`src/rtl/ram_bist_pkg.sv`:
```
// Shared types for the March C- RAM BIST: FSM states, element indices and
// the per-element direction / read-expect / write-data table.
package ram_bist_pkg;

   typedef enum logic [2:0] {
      S_IDLE,
      S_M0,
      S_RD,
      S_WR,
      S_M5,
      S_FLUSH,
      S_DONE
   } state_t;

   localparam logic [2:0] EL_M0 = 3'd0;
   localparam logic [2:0] EL_M1 = 3'd1;
   localparam logic [2:0] EL_M2 = 3'd2;
   localparam logic [2:0] EL_M3 = 3'd3;
   localparam logic [2:0] EL_M4 = 3'd4;
   localparam logic [2:0] EL_M5 = 3'd5;

   typedef struct packed {
      logic down;    // address order: 1 = high to low
      logic rd_bit;  // logical value expected on read
      logic wr_bit;  // logical value written
   } elem_cfg_t;

   function automatic elem_cfg_t elem_cfg(input logic [2:0] elem);
      elem_cfg_t cfg;
      case (elem)
         EL_M0:   cfg = '{down: 1'b0, rd_bit: 1'b0, wr_bit: 1'b0};
         EL_M1:   cfg = '{down: 1'b0, rd_bit: 1'b0, wr_bit: 1'b1};
         EL_M2:   cfg = '{down: 1'b0, rd_bit: 1'b1, wr_bit: 1'b0};
         EL_M3:   cfg = '{down: 1'b1, rd_bit: 1'b0, wr_bit: 1'b1};
         EL_M4:   cfg = '{down: 1'b1, rd_bit: 1'b1, wr_bit: 1'b0};
         default: cfg = '{down: 1'b0, rd_bit: 1'b0, wr_bit: 1'b0};
      endcase
      return cfg;
   endfunction

endpackage

```
`src/rtl/ram_march_bist.sv`:
```
// March C- BIST controller driving a registered-read single-port RAM;
// reports pass/fail with the element, address and data of the first mismatch.
module ram_march_bist
   import ram_bist_pkg::*;
#(
   parameter int                ADDR_W = 4,
   parameter int                DATA_W = 8,
   parameter logic [DATA_W-1:0] BG     = '0
) (
   input  logic              clk,
   input  logic              rst,
   input  logic              start,
   output logic              busy,
   output logic              done,
   output logic              pass,
   output logic [2:0]        fail_elem,
   output logic [ADDR_W-1:0] fail_addr,
   output logic [DATA_W-1:0] fail_data,
   output logic              ram_we,
   output logic [ADDR_W-1:0] ram_addr,
   output logic [DATA_W-1:0] ram_data_in,
   input  logic [DATA_W-1:0] ram_data_out
);

   function automatic logic [DATA_W-1:0] pattern(input logic bit_val);
      return bit_val ? ~BG : BG;
   endfunction

   state_t            state, nxt_state;
   logic [2:0]        elem, nxt_elem;
   logic [ADDR_W-1:0] nxt_addr;
   logic              nxt_we, nxt_busy, nxt_done, nxt_pass;
   logic [DATA_W-1:0] nxt_wdata;
   logic [2:0]        nxt_fail_elem;
   logic [ADDR_W-1:0] nxt_fail_addr;
   logic [DATA_W-1:0] nxt_fail_data;

   elem_cfg_t         cfg, step_cfg, out_cfg;
   logic              at_end;
   logic [ADDR_W-1:0] step_addr;
   logic [DATA_W-1:0] exp_data;
   logic              cmp_en, mismatch;
   logic [ADDR_W-1:0] cmp_addr;

   // Comparator: WR cycles check the read issued one cycle earlier; in M5 the
   // read pipeline lags by one address, and FLUSH drains the last one.
   always_comb begin
      // NOTE: every always_comb output gets a default first so no path leaves it unassigned (no latch).
      cfg       = elem_cfg(elem);
      step_cfg  = elem_cfg(elem + 3'd1);
      at_end    = cfg.down ? (ram_addr == '0) : (ram_addr == '1);
      step_addr = cfg.down ? ram_addr - ADDR_W'(1) : ram_addr + ADDR_W'(1);
      exp_data  = pattern(cfg.rd_bit);
      cmp_en    = 1'b0;
      cmp_addr  = ram_addr;
      case (state)
         S_WR:    cmp_en = 1'b1;
         S_M5: begin
            cmp_en   = (ram_addr != '0);
            cmp_addr = ram_addr - ADDR_W'(1);
         end
         S_FLUSH: cmp_en = 1'b1;
         default: cmp_en = 1'b0;
      endcase
      mismatch = cmp_en && (ram_data_out != exp_data);
   end

   always_comb begin
      nxt_state     = state;
      nxt_elem      = elem;
      nxt_addr      = ram_addr;
      nxt_pass      = pass;
      nxt_fail_elem = fail_elem;
      nxt_fail_addr = fail_addr;
      nxt_fail_data = fail_data;

      case (state)
         S_IDLE, S_DONE: begin
            if (start) begin
               nxt_state     = S_M0;
               nxt_elem      = EL_M0;
               nxt_addr      = '0;
               nxt_pass      = 1'b0;
               nxt_fail_elem = '0;
               nxt_fail_addr = '0;
               nxt_fail_data = '0;
            end
         end
         S_M0: begin
            if (at_end) begin
               nxt_state = S_RD;
               nxt_elem  = EL_M1;
               nxt_addr  = '0;
            end else begin
               nxt_addr = step_addr;
            end
         end
         S_RD: nxt_state = S_WR;
         S_WR: begin
            if (!at_end) begin
               nxt_state = S_RD;
               nxt_addr  = step_addr;
            end else if (elem == EL_M4) begin
               nxt_state = S_M5;
               nxt_elem  = EL_M5;
               nxt_addr  = '0;
            end else begin
               nxt_state = S_RD;
               nxt_elem  = elem + 3'd1;
               nxt_addr  = step_cfg.down ? '1 : '0;
            end
         end
         S_M5: begin
            if (at_end) nxt_state = S_FLUSH;
            else        nxt_addr  = step_addr;
         end
         S_FLUSH: begin
            nxt_state = S_DONE;
            nxt_addr  = '0;
            nxt_pass  = 1'b1;
         end
         default: begin
            nxt_state = S_IDLE;
            nxt_addr  = '0;
         end
      endcase

      // First mismatch wins: the remaining elements are abandoned.
      if (mismatch) begin
         nxt_state     = S_DONE;
         nxt_addr      = '0;
         nxt_pass      = 1'b0;
         nxt_fail_elem = elem;
         nxt_fail_addr = cmp_addr;
         nxt_fail_data = ram_data_out;
      end

      out_cfg   = elem_cfg(nxt_elem);
      nxt_we    = (nxt_state == S_M0) || (nxt_state == S_WR);
      nxt_wdata = nxt_we ? pattern(out_cfg.wr_bit) : '0;
      nxt_busy  = (nxt_state != S_IDLE) && (nxt_state != S_DONE);
      nxt_done  = (nxt_state == S_DONE);
   end

   always_ff @(posedge clk) begin
      // NOTE: sequential state uses non-blocking assignments so every flop samples pre-edge values.
      if (rst) begin
         state       <= S_IDLE;
         elem        <= EL_M0;
         busy        <= 1'b0;
         done        <= 1'b0;
         pass        <= 1'b0;
         fail_elem   <= '0;
         fail_addr   <= '0;
         fail_data   <= '0;
         ram_we      <= 1'b0;
         ram_addr    <= '0;
         ram_data_in <= '0;
      end else begin
         state       <= nxt_state;
         elem        <= nxt_elem;
         busy        <= nxt_busy;
         done        <= nxt_done;
         pass        <= nxt_pass;
         fail_elem   <= nxt_fail_elem;
         fail_addr   <= nxt_fail_addr;
         fail_data   <= nxt_fail_data;
         ram_we      <= nxt_we;
         ram_addr    <= nxt_addr;
         ram_data_in <= nxt_wdata;
      end
   end

endmodule

```
`config.mk`:
```
export PLATFORM = asap7
export DESIGN_NAME = ram_march_bist
export DESIGN_NICKNAME = d
export VERILOG_FILES = /design/src/rtl/ram_bist_pkg.sv /design/src/rtl/ram_march_bist.sv
export SDC_FILE = /design/constraint.sdc
export NUM_CORES = 1
export LEC_CHECK = 0
export BUFFER_PORTS_ARGS = -buffer_cell BUFx2_ASAP7_75t_R
export CAP_MARGIN = 25
export CORE_ASPECT_RATIO = 1.2
export CORE_MARGIN = 0.5
export CORE_UTILIZATION = 35
export CORNER = BC
export DETAILED_ROUTE_END_ITERATION = 6
export PLACE_DENSITY_LB_ADDON = 0.15
export SLEW_MARGIN = 20
export SYNTH_ARGS = -nofsm -noshare
export SYNTH_HDL_FRONTEND = slang
export SYNTH_SLANG_ARGS = --single-unit
```
`constraint.sdc`:
```
# times in ps, capacitances in fF
create_clock -name clk -period 206 [get_ports clk]
set_input_delay 20.6 -clock clk [delete_from_list [all_inputs] [get_ports clk]]
set_output_delay 20.6 -clock clk [all_outputs]
set_load 0.5 [all_outputs]
```
==> results of run 1 <==
## sequential cells by signal, indices dropped and copies added (netlist names)
| signal | count |
|---|---|
| done | 1 |
| ram_addr | 4 |
| pass | 1 |
| busy | 1 |
| elem | 3 |
| fail_data | 8 |
| ram_we | 1 |
| fail_addr | 4 |
| state | 3 |
| ram_data_in | 1 |
| fail_elem | 3 |
## cell usage after synthesis, drive strengths merged, types with 2 or more instances
library cell,number
OR2,3
AO21,10
OA211,7
OR3,8
AND3,14
BUF,20
INV,34
XNOR2,6
OAI21,4
OAI22,6
AOI21,4
OA21,15
OR4,7
DFFHQN,30
AO32,5
AND4,7
NOR2,14
XOR2,2
NAND2,8
AND2,20
## metal layers
metal / track usage (%) / vias to the layer above / wire length (um)
M6: 0 / 0 / 0
M1: - / 891 / -
M2: 15.2 / 1160 / 222
M5: 2.39 / 0 / 16
M7: 0 / - / 0
M3: 15.1 / 99 / 275
M4: 2.05 / 25 / 34
## per-stage QoR
step	hold WS (ps)	cell area (sq um)	utilization, %	TNS (ps)
finish	6.96	34.5	46.4	-7.40
global route	5.34	34.5	46.4	-41.8
CTS	6.73	34.3	46.1	-6.66
detailed placement	38.3	33.4	44.8	-25.6
global placement	38.5	33.4	44.8	-10.1
floorplan	34.6	27.0	-	-113
## worst reg2reg max path, delay by kind of cell, from the launching register on
kind,cells,stage delay (ps)
flip-flops,1,51
AND/OR/NAND/NOR,5,103
AO/OA/AOI/OAI,2,56
## power groups by stage
| stage | clock [mW] | combinational [mW] | sequential (mW) |
|---|---|---|---|
| finish | 0.162 | 0.539 | 0.294 |
| CTS | 0.164 | 0.531 | 0.294 |
| global route | 0.171 | 0.560 | 0.296 |
| detailed placement | 0 | 0.528 | 0.304 |
| global placement | 0 | 0.529 | 0.304 |
| floorplan | 0 | 0.425 | 0.299 |
## worst paths after layout
path / end / cells past startpoint / slack [ps] / start
hold / removal: fail_data[3]$_SDFFE_PP0P_ / 3 / 7 / ram_data_out[3]
setup / recovery: busy$_SDFF_PP0_ / 7 / -5 / elem[1]$_SDFF_PP0_
setup reg to reg: busy$_SDFF_PP0_ / 7 / -5 / elem[1]$_SDFF_PP0_
hold reg to reg: fail_addr[0]$_SDFFE_PP0P_ / 2 / 47 / fail_addr[0]$_SDFFE_PP0P_
## kinds of logic after synthesis
group / synth area share [%]
buffers and inverters: 12.3
flip-flops: 32.7
AO/OA/AOI/OAI: 21.6
adder cells (fa/ha/maj): 0.491
XOR/XNOR: 4.80
AND/OR/NAND/NOR: 28.0
## area by class of cell
type | count | area [sq um] | share of cell area (%)
inverters | 34 | 1.49 | 4.31
clock buffers | 8 | 0.787 | 2.28
repair buffers | 78 | 6.42 | 18.6
well taps | 70 | 2.04 | 5.91
multi-input cells | 144 | 15.0 | 43.6
flip-flops and latches | 30 | 8.76 | 25.4
## repair_timing
action / 4_1_cts / 5_1_grt
resized for setup: 0 / 2
setup buffers: 1 / 1
endpoints found under the hold margin: 4 / 0
endpoints found under the setup margin: 3 / 12
hold buffers: 1 / 0
gates cloned: 0 / 1
pin swaps: 1 / 5
==> summary.txt, run 1 <==
Outcome
  – Status: finished with violations
  – Failing checks: setup timing

Floorplan
  – FP Rows: 35
  – Core Region: 74.5 sq um
  – Initial core utilization: 35.9%
  – I/O Pins: 42
  – Height of the die: 10.6 um
  – Die area: 94.9 sq um
  – Die width: 8.98 um

Logic synthesis
  – Syn_area_per_cell: 0.118 sq um
  – Ys async rst share: 0%
  – Synth warn: 1
  – Register area share after synthesis: 32.7%
  – Most used DFF post-synth: DFFHQNx1
  – Register bit total from synthesis: 30
  – Synth top area cells: DFFHQNx1, AND2x2, OA21x2, INVx1, AND3x1
  – Netlist cell types: 30
  – Area leader, netlist: DFFHQNx1
  – Synth top area share: 32.7%
  – Mapped Cells: 227
  – Syn nets: 238
  – Cell Area, Synth: 26.7 sq um

Routing
  – Final ANT Viol Nets: 0
  – Routed vias/inst: 5.98
  – DRC errors left: 0
  – DRT iter0 DRCs: 32
  – Drt pass-1 iters: 3
  – DR vias: 2175
  – WL final: 549 um
  – WL per Instance: 1.51 um

CTS
  – Root Buffer: BUFx2
  – CTS tree: built
  – Clk slew on worst S/H paths: 23 ps
  – CTS Buf Count: 5
  – Skew-Pair Late Insertion Delay: 37 ps
  – H-Tree Depth: 2
  – Longest Clk Path Bufs: 2
  – CTS sink count: 30

Setup path
  – Crit path max fanout: 4
  – Crit end category: register
  – Crit path cell chain: NOR2x1 > AND2x4 > OR4x1 > OA211x2 > OA211x2 > AND3x1 > OR3x2
  – Worst path max stage delay: 51 ps
  – WS Path Type: reg -> reg
  – Startpoint types: register
  – Most frequent CP cell: OA211x2
  – Crit path max-delay family: simple AND/OR/NAND/NOR gates
  – Crit path DAT: 248 ps
  – WP buf/inv: 0
  – CP required: 243 ps
  – Slowest CP cell: DFFHQNx1

Power
  – Sw power: 361 uW
  – Reg power frac: 29.5%
  – Logic pwr share: 54.2%
  – Pwr Density: 28800 mW/mm^2
  – Final Power: 995 uW
  – Sw frac: 36.3%
  – Lkg Pwr: 25.1 nW
  – Clk network pwr share: 16.3%
  – Cell Int Power: 634 uW
  – Peak VDD IR: 0.00549 V

STA
  – Final hold violation count: 0
  – Final slew viol count: 0
  – Final setup vio count: 2
  – Min Tclk post-route: 211 ps
  – Worst Max-Slew Pin Slew: 53.6 ps
  – Setup slack after layout: -4.75 ps
  – F_max: 4.74 GHz
  – RSZ-0062 raised after global routing: yes
  – Final setup skew: 2.81 ps
  – Rel. slew slack: 83.3%
  – Final period util: 102%

Cells and area
  – Most common library cell in the layout ignoring fill and taps: BUFx2
  – Most frequent cells in the layout: BUFx2, INVx1, BUFx3
  – N_diodes: 0
  – Fillers: 432
  – Post-Layout Cell Count: 364
  – Share of cells above drive strength 1: 51.0%
  – Final #Nets: 304
  – Area Growth Syn to Fin: 29.2%

Placed design
  – Place WS: -8.41 ps
  – DPL Wire Length: 430 um
  – Cell count after placement: 352
  – I/O Buffers: 41
  – Gpl congestion: 0.500

Global route
  – GRT overflow: 0
  – Total track usage: 7.19%
  – Largest net degree at the start of global routing: 14
  – First-pass GRT wire length: 865 um
  – Vias in the first global route: 2009

Run
  – Max-Cap Viols: 0

Worst hold path
  – Worst hold path class: in -> reg
Power figures use the tool's default switching activity.
==> run 2: changes to the inputs <==
CORE_UTILIZATION = 50   (was 35)
==> run 2 against run 1 <==
  * The run still ends with setup timing unresolved
  * Final area down 0.21%
  * Total power down 1.0%
  * Sequential power about the same
  * Final cell count down 3.0%
  * Register-to-register slack better by 2 ps
  * First-iteration DRC count up 59%
  * Critical endpoint unchanged
  * Highest routed layer unchanged
==> summary.txt, run 2 (same netlist as run 1, synthesis figures left out) <==
Floorplan
  – Initial core utilization: 51.8%
  – Die width: 7.67 um
  – Core Region: 51.6 sq um
  – Die area: 69.1 sq um
  – I/O Pins: 42
  – Height of the die: 9.01 um
  – FP Rows: 29

Power
  – Pwr Density: 28600 mW/mm^2
  – Lkg Pwr: 25.7 nW
  – Peak VDD IR: 0.00510 V

Cells and area
  – Fillers: 324
  – Final #Nets: 305
  – Largest reg by FF count: fail_data
  – Most common library cell in the layout ignoring fill and taps: BUFx2
  – Final Util: 66.8%
  – N_diodes: 0
  – Share of cells above drive strength 1: 52.5%
  – Footprint of the multi-input gates: 15.0 sq um
  – Max FFs per register: 8
  – Register area: 8.79 sq um
  – Area Growth Syn to Fin: 29.0%
  – Top flop regs: fail_data (8), fail_addr (4), ram_addr (4)
  – Cell area after layout: 34.5 sq um
  – Most frequent cells in the layout: BUFx2, INVx1, BUFx3

STA
  – WHS: 7.62 ps
  – Setup_tns: -2.66 ps
  – Worst Max-Slew Pin Slew: 54.0 ps
  – Rel. slew slack: 83.1%
  – Setup slack after layout: -2.66 ps
  – Final period util: 101%
  – Final slew viol count: 0
  – Min Tclk post-route: 209 ps
  – F_max: 4.79 GHz
  – Final setup vio count: 1
  – RSZ-0062 raised after global routing: yes
  – Final hold violation count: 0
  – Final setup skew: 2.58 ps

Routing
  – M3 WL: 249 um
  – Routed vias/inst: 6.07
  – WL final: 501 um
  – Drt pass-1 iters: 2
  – DRC errors left: 0
  – DRT iter0 DRCs: 51
  – WL per Instance: 1.42 um
  – Routed length on M4: 40 um
  – Final ANT Viol Nets: 0
  – DR vias: 2142
  – Routed length on M2: 190 um

CTS
  – Longest Clk Path Bufs: 2
  – CTS Buf Count: 5
  – CTS sink count: 30
  – CTS tree: built
  – Clk slew on worst S/H paths: 22 ps
  – Root Buffer: BUFx2
  – Skew-Pair Late Insertion Delay: 37 ps
  – H-Tree Depth: 2

Setup path
  – Worst path max stage delay: 50 ps
  – Crit path DAT: 245 ps
  – Crit path cell chain: NOR2x1 > AND2x4 > OR4x1 > OA211x2 > OA211x2 > AND3x1 > OR3x2
  – WS Path Type: reg -> reg
  – Most frequent CP cell: OA211x2
  – CP required: 242 ps
  – Crit path max fanout: 4
  – R2R Path Start: elem[1]$_SDFF_PP0_
  – Crit end category: register
  – WP buf/inv: 0
  – Crit path max-delay family: simple AND/OR/NAND/NOR gates
  – Slowest CP cell: DFFHQNx2
  – Worst setup path startpoint: elem[1]$_SDFF_PP0_
  – Startpoint types: register

Run
  – Max-Cap Viols: 0

Placed design
  – DP Area: 33.0 sq um
  – Gpl congestion: 0.500
  – I/O Buffers: 41
  – DPL Wire Length: 393 um

Worst hold path
  – Hold Crit Start: ram_data_out[3]
  – Worst hold path class: in -> reg

Global route
  – First-pass GRT wire length: 837 um
  – Total track usage: 9.66%
  – Largest net degree at the start of global routing: 19
  – Vias in the first global route: 1974
  – GRT overflow: 0

Outcome
  – Failing checks: setup timing
  – Status: finished with violations
[run 2: changes by cell type in the layout (fill, tap and decap cells not counted), sizes merged]
cell and delta:
BUF +2, AO21 -1
[run 2: where the power goes]
| part | leakage (nW) | switching, mW | internal [mW] |
|---|---|---|---|
| clock network | 0.576 | 0.0773 | 0.0830 |
| logic | 20.1 | 0.254 | 0.273 |
| registers | 5.06 | 0.0229 | 0.274 |
[run 2: final timing paths]
kind / slack, ps / endpoint / cells past startpoint
hold / removal: 8 / fail_data[3]$_SDFFE_PP0P_ / 3
hold reg to reg: 47 / fail_addr[2]$_SDFFE_PP0P_ / 2
setup reg to reg: -3 / busy$_SDFF_PP0_ / 7
setup / recovery: -3 / busy$_SDFF_PP0_ / 7
[run 2: repair_timing]
item                                   CTS  global route
setup endpoints to repair                6            21
resized for setup                        2             5
hold buffers                             1             0
setup buffers                            2             3
endpoints found under the hold margin    4             0
pin swaps                                5             4
[run 2: per-layer routing]
metal | part of all wire, % | vias to the layer above | track usage [%]
M6 | 0 | 0 | 0
M7 | 0 | - | 0
M2 | 38 | 1113 | 20.7
M4 | 8.0 | 25 | 2.51
M5 | 4.2 | 0 | 4.02
M3 | 50 | 113 | 19.8
M1 | - | 891 | -
[run 2: metrics by stage]
| step | setup WS (ps) | total power [mW] | instances |
|---|---|---|---|
| 2_1_floorplan | -10.1 | 0.723 | 227 |
| 3_3_place_gp | -8.78 | 0.826 | 339 |
| 3_5_place_dp | -10.4 | 0.828 | 339 |
| 6_report | -2.66 | 0.984 | 353 |
| 5_1_grt | -6.77 | 1.02 | 353 |
| 4_1_cts | -1.91 | 0.984 | 350 |
[run 2: layout make-up]
| type | count | share of cell area (%) |
|---|---|---|
| well taps | 58 | 4.91 |
| flip-flops and latches | 30 | 25.5 |
| multi-input cells | 143 | 43.4 |
| inverters | 34 | 4.36 |
| repair buffers | 80 | 19.5 |
| clock buffers | 8 | 2.28 |
[run 2: worst reg2reg max path, stage by stage, from the launching register on]
cell and delay [ps]:
DFFHQNx2 50, NOR2x1 16, AND2x4 17, OR4x1 31
OA211x2 30, OA211x2 27, AND3x1 15, OR3x2 23
==> run 3: changes to the inputs <==
CORE_ASPECT_RATIO = 1.75   (was 1.2)
==> run 3 against run 2 <==
  * The run still ends with setup timing unresolved
  * Final area up 0.72%
  * Critical path type unchanged
  * Register-to-register slack is essentially flat
  * Largest power group unchanged
  * Clock power is 23% lower
  * First-iteration DRC count shrank 65%
==> summary.txt, run 3 (same netlist as run 1, synthesis figures left out) <==
Power
  – Peak VDD IR: 0.0108 V
  – Sw frac: 37.6%
  – Pwr Density: 27100 mW/mm^2
  – Clk network pwr share: 13.2%
  – Lkg Pwr: 25.3 nW
  – Cell Int Power: 588 uW
  – Logic pwr share: 55.3%
  – Reg power frac: 31.5%
  – Sw power: 354 uW

STA
  – Setup_tns: -1.77 ps
  – Worst Max-Slew Pin Slew: 55.1 ps
  – F_max: 4.81 GHz
  – Final period util: 101%
  – Final slew viol count: 0
  – Setup slack after layout: -1.77 ps
  – Final hold violation count: 0
  – Final setup vio count: 1
  – Final setup skew: 3.50 ps
  – RSZ-0062 raised after global routing: yes
  – Rel. slew slack: 82.8%
  – Min Tclk post-route: 208 ps

Placed design
  – Place WS: -6.51 ps
  – DPL Wire Length: 437 um
  – I/O Buffers: 41
  – Gpl congestion: 0.525

Cells and area
  – Largest reg by FF count: fail_data
  – Final Util: 67.4%
  – Final #Nets: 308
  – Share of cells above drive strength 1: 51.5%
  – Top flop regs: fail_data (8), fail_addr (4), ram_addr (4)
  – Most frequent cells in the layout: BUFx2, BUFx3, INVx1
  – Fillers: 323
  – Max FFs per register: 8
  – Most common library cell in the layout ignoring fill and taps: BUFx2
  – N_diodes: 0
  – Area Growth Syn to Fin: 29.9%

Floorplan
  – Die width: 6.53 um
  – Core Region: 51.5 sq um
  – Initial core utilization: 51.9%
  – Height of the die: 10.7 um
  – Die area: 69.6 sq um
  – FP Rows: 35
  – I/O Pins: 42

Run
  – Max-Cap Viols: 0

CTS
  – Clk slew on worst S/H paths: 22 ps
  – Longest Clk Path Bufs: 2
  – Root Buffer: BUFx2
  – CTS sink count: 30
  – CTS tree: built
  – H-Tree Depth: 2
  – CTS Buf Count: 5
  – Skew-Pair Late Insertion Delay: 37 ps

Global route
  – First-pass GRT wire length: 863 um
  – Total track usage: 9.89%
  – Vias in the first global route: 2008
  – Largest net degree at the start of global routing: 19
  – GRT overflow: 0

Setup path
  – Crit path DAT: 243 ps
  – Startpoint types: register
  – CP required: 242 ps
  – WS Path Type: reg -> reg
  – Crit path max fanout: 4
  – Crit end category: register

Outcome
  – Status: finished with violations
  – Failing checks: setup timing

Routing
  – Routed length on M4: 38 um
  – Final ANT Viol Nets: 0
  – Routed length on M2: 176 um
  – M3 WL: 324 um
  – DRT iter0 DRCs: 18
  – Routed vias/inst: 5.84
  – Drt pass-1 iters: 2
  – WL per Instance: 1.50 um
  – DRC errors left: 0
  – DR vias: 2145
  – WL final: 552 um

Worst hold path
  – Worst hold path class: in -> reg
## run 3: cell types whose count changed in the layout (fill, tap and decap cells not counted), sizes merged
cell	change
AO21	+1
BUF	+1
## run 3: critical path, cell delays in order, from the launching register on
cell and delay, ps:
DFFHQNx1 51, NOR2x1 16, AND2x4 18, OR4x1 29, OA211x2 29, OA211x2 27
AND3x1 14, OR3x2 23
## run 3: area by class of cell
type	count	area (sq um)	share of cell area [%]
Timing Repair Buffer	82	6.82	19.7
Sequential cell	30	8.76	25.2
Inverter	34	1.50	4.33
Clock buffer	7	0.554	1.60
Multi-Input combinational cell	144	15.0	43.3
Tap cell	70	2.04	5.88
## run 3: timing repair
| item | 4_1_cts | 5_1_grt |
|---|---|---|
| hold buffers | 1 | 0 |
| gates cloned | 0 | 1 |
| resized for setup | 1 | 5 |
| setup buffers | 2 | 1 |
| pin swaps | 3 | 4 |
| setup endpoints to repair | 7 | 17 |
| hold endpoints to repair | 3 | 0 |
## run 3: power groups by stage
stage	Combinational, mW	Clock, mW	Sequential [mW]
floorplan	0.425	0	0.299
global placement	0.509	0	0.306
detailed placement	0.510	0	0.306
CTS	0.513	0.125	0.297
global route	0.542	0.130	0.299
finish	0.521	0.124	0.296
## run 3: worst paths after layout
| kind | slack, ps | from | depth (start not counted) | end |
|---|---|---|---|---|
| setup reg to reg | -2 | elem[1]$_SDFF_PP0_ | 7 | busy$_SDFF_PP0_ |
| hold reg to reg | 47 | fail_addr[0]$_SDFFE_PP0P_ | 2 | fail_addr[0]$_SDFFE_PP0P_ |
| hold / removal | 8 | rst | 3 | elem[1]$_SDFF_PP0_ |
| setup / recovery | -2 | elem[1]$_SDFF_PP0_ | 7 | busy$_SDFF_PP0_ |
## run 3: layer usage
metal / vias to the layer above / track usage [%] / share of wire, %
M2: 1109 / 18.4 / 32
M5: 0 / 3.21 / 2.4
M1: 898 / - / -
M3: 114 / 23.4 / 59
M7: - / 0 / 0
M4: 24 / 2.20 / 6.9
M6: 0 / 0 / 0
## run 3: per-stage QoR
step           hold WS (ps)  instance area (sq um)  power, mW  cells
3_5_place_dp           37.5                   33.6      0.816    355
6_report               7.53                   34.7      0.941    367
5_1_grt                6.86                   34.7      0.971    367
2_1_floorplan          34.6                   27.0      0.723    227
4_1_cts                6.36                   34.4      0.935    365
3_3_place_gp           37.4                   33.6      0.814    355
